`src/rtl/ice_bus_pkg.sv`:
```
// Shared definitions for the ICE slave output bus: frame-transmitter states,
// the valid-bit position of the 9-bit sl_* beats, and the tail status codes.
package ice_bus_pkg;

  typedef enum logic [2:0] {
    ST_IDLE,
    ST_FILL,
    ST_WAIT_ARB,
    ST_ADDR,
    ST_DATA,
    ST_TAIL
  } state_e;

  localparam int         SL_VALID_BIT = 8;
  localparam logic [7:0] TAIL_OK      = 8'h00;
  localparam logic [7:0] TAIL_ERR     = 8'h01;

  // Builds one bus beat with the valid bit set above the byte.
  function automatic logic [8:0] sl_beat(input logic [7:0] v);
    logic [8:0] b;
    b               = '0;
    b[SL_VALID_BIT] = 1'b1;
    b[7:0]          = v;
    return b;
  endfunction

endpackage

```
`src/rtl/ice_sync_fifo.sv`:
```
// Single-clock byte FIFO with AW+1 bit pointers, synchronous clear and
// show-ahead read (dout is the head entry while the FIFO is non-empty).
module ice_sync_fifo #(
  parameter int DEPTH = 64,
  parameter int AW    = 6
) (
  input  logic       clk,
  input  logic       reset,
  input  logic       clr,
  input  logic       push,
  input  logic [7:0] din,
  input  logic       pop,
  output logic       full,
  output logic       empty,
  output logic       last,
  output logic [7:0] dout
);

  logic [7:0]  mem_q [DEPTH];
  logic [AW:0] wr_q;
  logic [AW:0] rd_q;
  logic [AW:0] fill;
  logic        do_push;
  logic        do_pop;

  assign do_push = push && !full;
  assign do_pop  = pop && !empty;

  always_ff @(posedge clk or posedge reset) begin
    if (reset) begin
      wr_q <= '0;
      rd_q <= '0;
    end else if (clr) begin
      wr_q <= '0;
      rd_q <= '0;
    end else begin
      if (do_push) wr_q <= wr_q + 1'b1;
      if (do_pop)  rd_q <= rd_q + 1'b1;
    end
  end

  always_ff @(posedge clk) begin
    if (do_push && !clr) mem_q[wr_q[AW-1:0]] <= din;
  end

  // Same index with differing wrap bits means the writer is a full lap ahead.
  assign full  = (wr_q[AW] != rd_q[AW]) && (wr_q[AW-1:0] == rd_q[AW-1:0]);
  assign empty = (wr_q == rd_q);
  assign fill  = wr_q - rd_q;
  assign last  = (fill == {{AW{1'b0}}, 1'b1});
  assign dout  = mem_q[rd_q[AW-1:0]];

endmodule

```
`src/rtl/ice_slave_frame_tx.sv`:
```
// Store-and-forward frame transmitter for the ICE slave bus (sl_*).
// Define ICE_FRAME_TX_TIMESTAMP_EN to prepend a global_counter timestamp beat.
module ice_slave_frame_tx
  import ice_bus_pkg::*;
#(
  parameter int DEPTH = 64,
  parameter int AW    = 6
) (
  input  logic       clk,
  input  logic       reset,
`ifdef ICE_FRAME_TX_TIMESTAMP_EN
  input  logic [7:0] global_counter,
`endif
  input  logic       frm_start,
  input  logic [7:0] frm_type,
  input  logic       wr_en,
  input  logic [7:0] wr_data,
  input  logic       frm_commit,
  input  logic [7:0] frm_tail,
  output logic       busy,
  output logic       full,
  output logic       drop,
  output logic       sent,
  output logic       sl_arb_request,
  input  logic       sl_arb_grant,
  input  logic       sl_overflow,
  output logic [8:0] sl_addr,
  output logic [8:0] sl_data,
  output logic [8:0] sl_tail,
  output logic       sl_latch_tail
);

  state_e     state_q;
  logic       ovf_q;
  logic       drop_q;
  logic [7:0] type_q;
  logic [7:0] tail_q;
  logic       ts_pend;

  logic       fifo_clr;
  logic       fifo_push;
  logic       fifo_pop;
  logic       fifo_full;
  logic       fifo_empty;
  logic       fifo_last;
  logic [7:0] fifo_dout;
  logic       start_ok;
  logic       commit_ok;
  logic       ovf_now;
  logic [7:0] beat_byte;

  assign start_ok  = (state_q == ST_IDLE) && frm_start;
  assign commit_ok = (state_q == ST_FILL) && frm_commit;
  // A byte rejected in the commit cycle still poisons the frame.
  assign ovf_now   = ovf_q || (wr_en && fifo_full);

  assign fifo_clr  = start_ok;
  assign fifo_push = (state_q == ST_FILL) && wr_en && !fifo_full;
  assign fifo_pop  = (state_q == ST_DATA) && !sl_overflow && !ts_pend;

  ice_sync_fifo #(
    .DEPTH(DEPTH),
    .AW   (AW)
  ) u_fifo (
    .clk  (clk),
    .reset(reset),
    .clr  (fifo_clr),
    .push (fifo_push),
    .din  (wr_data),
    .pop  (fifo_pop),
    .full (fifo_full),
    .empty(fifo_empty),
    .last (fifo_last),
    .dout (fifo_dout)
  );

`ifdef ICE_FRAME_TX_TIMESTAMP_EN
  logic       ts_pend_q;
  logic [7:0] ts_q;

  assign ts_pend   = ts_pend_q;
  assign beat_byte = ts_pend_q ? ts_q : fifo_dout;

  always_ff @(posedge clk) begin
    if (start_ok) ts_q <= global_counter;
  end
`else
  assign ts_pend   = 1'b0;
  assign beat_byte = fifo_dout;
`endif

  always_ff @(posedge clk) begin
    if (start_ok)  type_q <= frm_type;
    if (commit_ok) tail_q <= frm_tail;
  end

  always_ff @(posedge clk or posedge reset) begin
    if (reset) begin
      state_q   <= ST_IDLE;
      ovf_q     <= 1'b0;
      drop_q    <= 1'b0;
`ifdef ICE_FRAME_TX_TIMESTAMP_EN
      ts_pend_q <= 1'b0;
`endif
    end else begin
      drop_q <= 1'b0;
      case (state_q)
        ST_IDLE: begin
          if (frm_start) begin
            ovf_q   <= 1'b0;
            state_q <= ST_FILL;
`ifdef ICE_FRAME_TX_TIMESTAMP_EN
            ts_pend_q <= 1'b1;
`endif
          end
        end
        ST_FILL: begin
          if (wr_en && fifo_full) ovf_q <= 1'b1;
          if (frm_commit) begin
            if (ovf_now) begin
              drop_q  <= 1'b1;
              state_q <= ST_IDLE;
            end else begin
              state_q <= ST_WAIT_ARB;
            end
          end
        end
        ST_WAIT_ARB: begin
          if (sl_arb_grant) state_q <= ST_ADDR;
        end
        ST_ADDR: begin
          state_q <= (fifo_empty && !ts_pend) ? ST_TAIL : ST_DATA;
        end
        ST_DATA: begin
          if (!sl_overflow) begin
`ifdef ICE_FRAME_TX_TIMESTAMP_EN
            if (ts_pend_q) begin
              ts_pend_q <= 1'b0;
              if (fifo_empty) state_q <= ST_TAIL;
            end else
`endif
            if (fifo_last) state_q <= ST_TAIL;
          end
        end
        ST_TAIL: state_q <= ST_IDLE;
        default: state_q <= ST_IDLE;
      endcase
    end
  end

  // Bus outputs decode only the registered state, so they are zero outside
  // ADDR/DATA/TAIL and collapse immediately with the async reset.
  assign busy           = (state_q != ST_IDLE);
  assign full           = fifo_full;
  assign drop           = drop_q;
  assign sent           = (state_q == ST_TAIL);
  assign sl_arb_request = (state_q == ST_WAIT_ARB) || (state_q == ST_ADDR) ||
                          (state_q == ST_DATA) || (state_q == ST_TAIL);
  assign sl_addr        = (state_q == ST_ADDR) ? sl_beat(type_q) : 9'h000;
  assign sl_data        = ((state_q == ST_DATA) && !sl_overflow) ? sl_beat(beat_byte) : 9'h000;
  assign sl_tail        = (state_q == ST_TAIL) ? sl_beat(tail_q) : 9'h000;
  assign sl_latch_tail  = (state_q == ST_TAIL);

endmodule

```
`config.mk`:
```
export PLATFORM = asap7
export DESIGN_NAME = ice_slave_frame_tx
export DESIGN_NICKNAME = d
export VERILOG_FILES = /design/src/rtl/ice_bus_pkg.sv /design/src/rtl/ice_sync_fifo.sv /design/src/rtl/ice_slave_frame_tx.sv
export SDC_FILE = /design/constraint.sdc
export NUM_CORES = 1
export LEC_CHECK = 0
export ABC_AREA = 0
export BUFFER_PORTS_ARGS = -buffer_cell BUFx3_ASAP7_75t_R
export CAP_MARGIN = 20
export CORE_UTILIZATION = 40
export CORNER = BC
export CTS_CLUSTER_DIAMETER = 20
export CTS_CLUSTER_SIZE = 12
export DETAILED_ROUTE_END_ITERATION = 16
export PLACE_DENSITY_LB_ADDON = 0.12
export SLEW_MARGIN = 20
export SYNTH_ARGS = -nofsm -noshare
export SYNTH_HDL_FRONTEND = slang
export SYNTH_SLANG_ARGS = --single-unit
```
`constraint.sdc`:
```
# times in ps, capacitances in fF
create_clock -name clk -period 710 [get_ports clk]
set_input_delay 142 -clock clk [delete_from_list [all_inputs] [get_ports clk]]
set_output_delay 142 -clock clk [all_outputs]
set_load 5 [all_outputs]
```
Yosys cells after proc, flatten, opt, wreduce, memory -nomap -nowiden. Memories as Yosys holds them, arrays and structs flattened. Cells that the tools add are included.

Reductions and logical operators: 25. Eq/ne operators: 15. Multiplexer cells: 23. $add $sub $neg: 3.

Operators with widths (count): $mux W7 (4); $mux W9 (3); $mux W3 (5); $pmux W3 S5 (1); $add A7 B1 Y7 const B (2); $logic_and A1 B1 Y1 (10); $ne A2 B2 Y1 const B (5); $mux W1 (8); $eq A7 B1 Y1 const B (1); $eq A7 B7 Y1 (1); $sub A7 B7 Y7 (1); $eq A3 B2 Y1 const B (2); $eq A3 B3 Y1 const B (2); $eq A6 B6 Y1 (1); $reduce_bool A2 Y1 (3); $reduce_and A5 Y1 (1); $logic_not A1 Y1 (4); $logic_or A1 B1 Y1 (4); $eq A3 B1 Y1 const B (1); $logic_not A3 Y1 (1); $reduce_and A3 Y1 (1); $reduce_bool A3 Y1 (1); $mux W2 (1); $ne A2 B1 Y1 const B (1); other kinds (2) (2).

Register bits: 35. Output and inout bits: 33. RAM bits: 512. Memories kept: 1.

Memories: u_fifo.mem_q (words 64, bits a word 8, rd ports 1, clocked after Yosys merged registers in 0, wr ports 1, line ice_sync_fifo.sv:19) `logic [7:0] mem_q [DEPTH];`.

Logic depth before layout (Yosys ltp). Gate-level depths: netlist of run 1.

Word-level depth: 8. Depth in mapped cells: 13. Depth with buffers taken out: 10.

By module. From an unflattened synthesis of run 1, not the netlist that was laid out.

Cells, all modules: 3019. Area, all modules: 396.343 um2.

Modules (own cells, without submodules): ice_sync_fifo (cells each 2891, area an instance 379.722 um2, sequential area each 154.606 um2, times used 1); ice_slave_frame_tx (cells each 128, area an instance 16.621 um2, sequential area each 6.561 um2, times used 1).

Worst setup path after synthesis of run 1. No wires, ideal clock.

Kind: register to output. Start point: register u_fifo.rd_q[1]. End point: output sl_data[2]. Cell stages (with the launch flop): 10. Required time: 568.0 ps. Setup slack: 311.5 ps. Arrival: 256.5 ps. Path buffers: 4. Path through: DFFASRHQNx1 > BUFx2 > BUFx2 > BUFx2 > BUFx2 > AOI211x1 > OR4x1 > AND3x1 > OR3x1 > AND3x1.

Cells in the longest elaborated chain, start to end: 2.

Ends and longest elaborated chain: start: declaration (line ice_sync_fifo.sv:21) `logic [AW:0] rd_q;`; start signal: assignment (line ice_sync_fifo.sv:38) `if (do_pop) rd_q <= rd_q + 1'b1;`; $mem_v2 Z64 W8; $mux W9 (line ice_slave_frame_tx.sv:160) `assign sl_data = ((state_q == ST_DATA) && !sl_overflow) ? sl_beat(beat_byte) : 9'h000;`; end: declaration (line ice_slave_frame_tx.sv:28) `output logic [8:0] sl_data,`.

Every way passes these cells.

Worst setup path after layout of run 1.
Start point: register u_fifo.rd_q[1]. End point: output sl_data[0].

The elaborated chain is that of the path after synthesis.

==> results of run 1 <==
## final timing paths
check	startpoint	endpoint	slack (ps)
worst max-delay path	u_fifo.rd_q[1]	sl_data[0]	98
worst min-delay path	u_fifo.mem_q[42][5]	u_fifo.mem_q[42][5]	36
worst max register to register	u_fifo.rd_q[0]	u_fifo.mem_q[42][7]	212
worst min register to register	u_fifo.mem_q[42][5]	u_fifo.mem_q[42][5]	36
max in group asynchronous	reset	u_fifo.rd_q[0]	584
min in group asynchronous	reset	drop	95
## flip-flops by register name (all words and copies together), names as in the netlist
name and count:
tail_q 8, state_q 3, drop 1, type_q 8
u_fifo.rd_q 7, u_fifo.mem_q 512, u_fifo.wr_q 7, ovf_q 1
## power by group
group / total, W / switching (W) / internal [W]
registers: 0.00143 / 0.0000870 / 0.00135
logic: 0.000976 / 0.000495 / 0.000481
clock network: 0.00112 / 0.000463 / 0.000662
## cell type report
cell class | instances | area, µm²
clock inverter | 3 | 0.4374
tie | 19 | 0.8311
fill | 4541 | 554.1
inverter | 218 | 9.550
sequential | 547 | 161.2
timing repair buffer | 95 | 10.24
tap | 286 | 8.340
multi-input combinational | 1950 | 192.9
clock buffer | 58 | 16.50
## cells in the mapped netlist, drive strengths merged (31+ instances only)
cell	count
AND2	45
AND3	144
AO21	272
AOI21	31
AOI211	32
BUF	272
DFFHQN	528
INV	218
NAND2	548
NOR2	74
OA21	420
OA211	220
OR2	34
OR3	34
OR4	47
## cells in the final DEF, fill, tap and decap left out, drive strengths merged, types with 31 or more instances in the layout
| master | count |
|---|---|
| OR4 | 47 |
| OR3 | 34 |
| OR2 | 34 |
| OA21 | 420 |
| AOI21 | 31 |
| INV | 221 |
| OA211 | 220 |
| AOI211 | 32 |
| AND3 | 144 |
| AND2 | 45 |
| BUF | 153 |
| NAND2 | 548 |
| DFFHQN | 528 |
| NOR2 | 74 |
| AO21 | 272 |
## cells by family after synthesis
kind of cell | synth area share (%)
AOI/OAI and AO/OA | 26.99
buffers and inverters | 8.140
and+or+nand+nor | 21.99
xor gates and xnor gates | 0.8019
adders and majority gates | 0.2572
DFF | 41.81
other | 0.01135
## layer usage
metal	global-route usage, %	wire length [µm]	vias to the layer above
M1	-	-	9803
M2	25.82	4112	14747
M3	19.59	4325	1230
M4	1.499	630	115
M5	1.346	143	0
M6	0	0	0
M7	0	0	-
## per-stage QoR
| stage | hold slack [ps] | instances | area [µm²] | total power (W) | util (%) |
|---|---|---|---|---|---|
| finish | 35.79 | 3176 | 399.9 | 0.003534 | 41.92 |
| CTS | 35.77 | 3169 | 397.7 | 0.003543 | 41.69 |
| global route | 36.65 | 3176 | 399.9 | 0.003627 | 41.92 |
| detailed placement | 35.52 | 3108 | 380.8 | 0.002435 | 39.91 |
| floorplan | 34.16 | 3006 | 386.3 | 0.002334 | - |
| global placement | 35.06 | 3108 | 380.8 | 0.002433 | 39.91 |
## worst max-delay path, cell delays in order (launching register included)
cell and delay (ps):
DFFASRHQNx1 45, BUFx6f 39, AND2x2 69, OA211x2 64, OR4x1 27, OA211x2 27
OR3x1 26, OA211x2 29, BUFx3 18
==> impl_metrics.yaml, run 1 <==
clock_tree:
  clockBufferDepth: 3
  clock-root-buffer: "BUFx8"
  htree_levels: 2
  holdBufCountCts: 0
  cts.sinks: 547
  clock_latency_ps: 77
  path_clk_slew_ps: 10
  cts_resized: 0
  postCtsSetupRepairBufs: 0
  cts_tree: "built"
  cts_made_buffers: 51
die:
  die_area_mm2: 0.001092
  io_pins: 64
  rows: 114
  die_x_um: 33.04
  coreArea_um2: 954.1
  die_h_um: 33.04
  initial_core_util_pct: 40.40
grt:
  overflow: 0
  grt_pass1_vias: 22721
  grt_max_degree: 121
  grtUsageTotal_pct: 9.920
  grt_pass1_wl_mm: 13.59
worst_setup_path:
  cp.required_ps: 568
  end_kind: "output port"
  reg2reg_depth: 9
  critPathLaunchType: "flip-flop"
  criticalPathCategory: "flip-flop to output port"
  arrival_ps: 470
  path_max_fanout: 120
drt:
  wl_per_cell_um: 2.900
  vias: 25895
  wl_mm: 9.211
  viasPerCell: 8.153
  drt_iter0_drc: 557
  first_pass_iters: 4
  drtAntennaViolNets: 0
  drc: 0
cells_and_area:
  antenna_cells: 0
  nets: 2914
  area_delta_synth_final_pct: 3.756
  drive_gt1_share_pct: 32.56
placement:
  place.port_buffers: 63
  pre_cts_ws_ps: 191.6
  place.gp.congestion: 0.5608
  hpwl_mm: 5.396
sta:
  skew_ps: 9.139
  min_period_over_period_pct: 86.24
  fin_crit_ps: 612.3
  slew_viol_final: 0
  setup-tns-final_ps: 0
  slew_headroom_pct: 23.88
  worst_pin_slew_ps: 243.6
  finalSetupViolations: 0
  final_hold_viol_count: 0
  rsz0062_at_grt: "false"
  timing.final.ws_setup_ps: 97.68
  clock.fmax_mhz: 1633
synth:
  syn_inst: 2988
  ys_seq_area_share_pct: 41.81
  synth-seq-cells: 547
  yosys_warnings: 1
  synth_top_area_share_pct: 39.94
  ys_types: 40
  synthArstFlopShare_pct: 3.473
  syn_avg_cell_area_um2: 0.1290
  ys.flop_type: "DFFHQNx1"
  yosys-top-cells-area: "DFFHQNx1 (40%), NAND2x1 (12%), OA21x2 (11%)"
  synth.cell_area_um2: 385.5
  synth_top_area_cell: "DFFHQNx1"
outcome:
  status: "finished clean"
hold_path:
  holdPathStages: 1
  hold_class: "flip-flop to flip-flop"
power_and_ir_drop:
  ir_drop_v: 0.003265
  powerDensity_mw_per_mm2: 8837
  p_leak_nw: 293.3
job:
  cap_violations: 0
Note: power is estimated with default switching activity, not from simulation.
==> run 2: changes to the inputs <==
Settings changed: BUFFER_PORTS_ARGS -buffer_cell BUFx3_ASAP7_75t_R to not set, CORE_UTILIZATION 40 to 50, DONT_BUFFER_PORTS set to 1, GPL_TIMING_DRIVEN set to 0.
==> run 2 against run 1 <==
Compared with the run above: sequential power is essentially flat; global-route usage grew 5.7 points; sequential cell count is the same; critical path depth grew 1; non-clock buffer count grew 177; register-to-register slack gained 150 ps; clock skew grew 0.65 ps; combinational power grew 14%; maximum frequency grew 9.1%; clock power is essentially flat; critical endpoint is now sl_data[3].
==> impl_metrics.yaml, run 2 (synthesis results as in run 1) <==
sta:
  worst_pin_slew_ps: 129.4
  min_period_over_period_pct: 79.06
  slew_headroom_pct: 59.56
  setup-tns-final_ps: 0
  fin_crit_ps: 561.4
  skew_ps: 9.786
  slew_viol_final: 0
  finalSetupViolations: 0
  final_hold_viol_count: 0
  rsz0062_at_grt: "false"
  clock.fmax_mhz: 1781
clock_tree:
  clock-root-buffer: "BUFx8"
  cts_resized: 0
  holdBufCountCts: 0
  cts.sinks: 547
  htree_levels: 2
  postCtsSetupRepairBufs: 0
  clockBufferDepth: 3
  path_clk_slew_ps: 10
  cts_tree: "built"
  clock_latency_ps: 79
  cts_made_buffers: 51
drt:
  vias: 28974
  drc: 0
  wirelength_m2_mm: 4.215
  dr_wl_m4_mm: 1.535
  wl_m3_mm: 5.854
  drt_iter0_drc: 721
  viasPerCell: 8.727
  wl_per_cell_um: 3.597
  first_pass_iters: 4
  wl_mm: 11.94
  drtAntennaViolNets: 0
grt:
  overflow: 0
  grt_pass1_vias: 24711
  grtUsageTotal_pct: 15.66
  grt_pass1_wl_mm: 16.46
  grt_max_degree: 20
power_and_ir_drop:
  p_leak_nw: 308.4
  powerDensity_mw_per_mm2: 8949
  ir_drop_v: 0.003462
die:
  coreArea_um2: 762.9
  io_pins: 64
  die_h_um: 29.77
  rows: 102
  die_x_um: 29.77
  initial_core_util_pct: 50.53
  die_area_um2: 886.0
worst_setup_path:
  cpMaxStageDelayCell: "DFFASRHQNx1"
  slowest_delay_ps: 57
  path_max_fanout: 10
  cp.required_ps: 568
  cpMostUsedCell: "BUFx2"
  criticalPathCategory: "flip-flop to output port"
  end_kind: "output port"
  arrival_ps: 419
  critPathLaunchType: "flip-flop"
  crit_chain: "BUFx2, BUFx2, BUFx2, BUFx2, AOI211x1, OR4x1, AND3x1, OR3x1, AND3x1"
placement:
  place.gp.congestion: 0.6713
  dpl_cell_area_um2: 393.7
  place.port_buffers: 0
  hpwl_mm: 8.569
cells_and_area:
  fin_util_pct: 53.88
  largest_reg_flops: 512
  final_cell_mix: "DFFHQNx1 (528), NAND2x1 (515), OA21x2 (420)"
  antenna_cells: 0
  area_delta_synth_final_pct: 6.646
  final_common_cell: "DFFHQNx1"
  design_area_um2: 411.1
  drive_gt1_share_pct: 36.36
  nets: 3091
outcome:
  status: "finished clean"
hold_path:
  hold_class: "flip-flop to flip-flop"
job:
  cap_violations: 0
## run 2: changes by cell type in the layout (fill, tap and decap cells not counted)
cell | previous run | this run
BUFx2 | 6 | 227
INVx2 | 1 | 0
INVx8 | 3 | 0
BUFx4f | 0 | 7
BUFx16f | 53 | 48
INVx1 | 217 | 218
BUFx3 | 83 | 26
CKINVDCx16 | 0 | 1
BUFx6f | 5 | 13
BUFx12f | 0 | 2
## run 2: routing by layer
layer  part of all wire [%]  vias to the layer above  GRT usage [%]
M7                        0                        -              0
M6                    0.092                        0              0
M5                      2.7                        8          3.006
M4                       13                      227          4.722
M3                       49                     2272          32.61
M2                       35                    16313          35.80
M1                        -                    10154              -
## run 2: power by group
group,leakage (nW),switching (W),total (W),internal [W]
combinational,215,0.000619,0.00111,0.000496
clock,17.3,0.000466,0.00115,0.000681
sequential,75.9,0.0000706,0.00142,0.00135
total,308,0.00115,0.00368,0.00252
## run 2: area by class of cell
| class | count | area, µm² |
|---|---|---|
| Fill cell | 3959 | 351.8 |
| Multi-Input combinational cell | 1950 | 192.9 |
| Sequential cell | 547 | 161.2 |
| Buffer | 272 | 21.84 |
| Clock buffer | 57 | 16.93 |
| Inverter | 218 | 9.535 |
| Tap cell | 256 | 7.465 |
| Tie cell | 19 | 0.8311 |
| Clock inverter | 1 | 0.4374 |
## run 2: worst max-delay path, delay by kind of cell (launching register included)
family,cells,cell delay [ps]
and+or+nand+nor,4,96
AOI/OAI and AO/OA,1,31
DFF,1,57
buffers and inverters,4,135
## run 2: worst paths after layout
check | start | endpoint | slack, ps | cells after the start
worst min register to register | u_fifo.mem_q[50][7] | u_fifo.mem_q[50][7] | 36 | 1
min in group asynchronous | reset | drop | 78 | 1
worst max register to register | u_fifo.wr_q[1] | u_fifo.mem_q[8][5] | 363 | 11
max in group asynchronous | reset | u_fifo.rd_q[5] | 600 | 1
worst max-delay path | u_fifo.rd_q[1] | sl_data[3] | 149 | 9
worst min-delay path | u_fifo.mem_q[50][7] | u_fifo.mem_q[50][7] | 36 | 1
## run 2: through the flow
stage	cells	total power [W]	setup WS, ps	hold slack, ps
floorplan	3006	0.002334	311.5	34.16
global placement	3262	0.002540	243.9	35.07
detailed placement	3262	0.002545	245.8	35.49
CTS	3320	0.003658	160.1	35.74
global route	3320	0.003740	145.5	36.76
finish	3320	0.003679	148.6	35.71
==> run 3: changes to the inputs <==
Clock period 710 ps to 516 ps, I/O delays scaled along.
==> run 3 against run 2 <==
Compared with the run above: final cell count is the same; clock-buffer cell count is the same; non-clock buffer count is the same; clock skew grew 0.58 ps; power grew 38%; first-iteration DRC count is the same; combinational power grew 39%; sequential cell count is the same; global-route usage is the same; cell area is essentially flat; worst hold slack lost 9.6 ps; largest cell class unchanged; highest routed layer is now M7.
==> impl_metrics.yaml, run 3 (synthesis results as in run 1) <==
outcome:
  status: "finished clean"
cells_and_area:
  fin_cells: 3320
  nets: 3091
  drive_gt1_share_pct: 36.36
  largest_reg_flops: 512
  area_delta_synth_final_pct: 6.657
  fin_util_pct: 53.89
  final_cell_mix: "DFFHQNx1 (528), NAND2x1 (515), OA21x2 (420)"
  final_common_cell: "DFFHQNx1"
  antenna_cells: 0
worst_setup_path:
  arrival_ps: 407
  path_max_fanout: 10
  cpLargestDelayFamily: "buffers and inverters"
  criticalPathCategory: "flip-flop to output port"
  end_kind: "output port"
  cpMaxStageDelayCell: "BUFx2"
  slowest_delay_ps: 40
  path_buf_inv: 4
  cp.required_ps: 413
  critPathLaunchType: "flip-flop"
  crit_chain: "BUFx3, BUFx2, BUFx2, BUFx2, NAND2x1, OA211x2, OR4x1, AND3x1, AO21x1, OA211x2"
  cpMostUsedCell: "BUFx2"
drt:
  drt_iter0_drc: 721
  wl_mm: 11.95
  wirelength_m2_mm: 4.220
  drtAntennaViolNets: 0
  dr_wl_m4_mm: 1.540
  wl_per_cell_um: 3.598
  wl_m3_mm: 5.862
  vias: 29029
  drc: 0
  viasPerCell: 8.744
  first_pass_iters: 6
grt:
  overflow: 0
  grt_max_degree: 20
  grtUsageTotal_pct: 15.66
  grt_pass1_vias: 24711
  grt_pass1_wl_mm: 16.46
clock_tree:
  cts_made_buffers: 51
  clock_latency_ps: 79
  holdBufCountCts: 0
  clock-root-buffer: "BUFx8"
  cts_tree: "built"
  path_clk_slew_ps: 11
  cts.sinks: 547
  htree_levels: 2
  postCtsSetupRepairBufs: 0
  clockBufferDepth: 3
power_and_ir_drop:
  p_leak_nw: 308.5
  p_seq_share_pct: 38.5
  switching_share_pct: 31.40
  clockPowerShare_pct: 31.2
  p_int_w: 0.003473
  p_comb_share_pct: 30.3
  powerDensity_mw_per_mm2: 12310
  p_sw_w: 0.001590
  ir_drop_v: 0.004750
sta:
  fin_crit_ps: 509.9
  hold_slack_ps: 26.07
  final_hold_viol_count: 0
  clock.fmax_mhz: 1961
  setup-tns-final_ps: 0
  finalSetupViolations: 0
  rsz0062_at_grt: "false"
  slew_viol_final: 0
  min_period_over_period_pct: 98.82
  skew_ps: 10.36
  worst_pin_slew_ps: 129.4
  slew_headroom_pct: 59.56
placement:
  hpwl_mm: 8.569
  place.port_buffers: 0
  place.gp.congestion: 0.6713
  place_inst: 3262
hold_path:
  hold_class: "input port to flip-flop"
die:
  io_pins: 64
  rows: 102
  coreArea_um2: 762.9
  initial_core_util_pct: 50.53
  die_h_um: 29.77
  die_x_um: 29.77
  die_area_um2: 886.0
job:
  cap_violations: 0
[run 3: cell types whose count changed in the layout (fill, tap and decap cells not counted)]
cell and delta:
BUFx2 -3, BUFx3 +3
[run 3: layer usage]
layer  vias up  share of wire [%]  GRT usage (%)
M4         225                 13          4.722
M6           4              0.025              0
M5          10                2.6          3.006
M3        2317                 49          32.61
M1       10154                  -              -
M7           -              0.017              0
M2       16319                 35          35.80
[run 3: final timing paths]
path,start,to,slack [ps],depth (start not counted)
max,u_fifo.rd_q[0],sl_data[6],6,10
min,frm_type[5],type_q[5],26,1
max reg2reg,u_fifo.wr_q[1],u_fifo.mem_q[8][5],170,11
min reg2reg,u_fifo.mem_q[50][7],u_fifo.mem_q[50][7],36,1
max in group asynchronous,reset,u_fifo.rd_q[5],445,1
min in group asynchronous,reset,drop,39,1
[run 3: repair_timing]
action	4_1_cts	5_1_grt
endpoints found under the setup margin	0	4
endpoints found under the hold margin	0	0
gates resized for setup	0	3
[run 3: final cells by class]
type / count / area [µm²]
Tie cell: 19 / 0.8311
Tap cell: 256 / 7.465
Multi-Input combinational cell: 1950 / 192.9
Clock inverter: 1 / 0.4374
Fill cell: 3958 / 351.8
Sequential cell: 547 / 161.2
Clock buffer: 57 / 16.93
Buffer: 272 / 21.88
Inverter: 218 / 9.535
[run 3: metrics by stage]
step / total power (W) / instance area, µm² / worst slack [ps]
6_report: 0.005063 / 411.1 / 6.111
2_1_floorplan: 0.003212 / 386.3 / 156.3
4_1_cts: 0.005034 / 411.1 / 4.850
5_1_grt: 0.005146 / 411.1 / 2.802
3_3_place_gp: 0.003495 / 393.7 / 88.74
3_5_place_dp: 0.003502 / 393.7 / 90.60
[run 3: power groups by stage]
stage                     Sequential (W)  Combinational [W]  Clock [W]
after global routing             0.00195            0.00157    0.00162
after global placement           0.00200            0.00150          0
after CTS                        0.00195            0.00151    0.00157
after floorplan                  0.00199            0.00123          0
final                            0.00195            0.00154    0.00158
after detailed placement         0.00200            0.00150          0
[run 3: worst register-to-register path, stage delays in order, from the launching register on]
cell	delay, ps
DFFASRHQNx1	52
BUFx6f	22
XNOR2x2	22
AND4x1	30
AND3x1	22
BUFx6f	19
NOR3x2	19
AND3x1	28
BUFx6f	23
NAND2x2	48
BUFx3	28
OA21x2	19
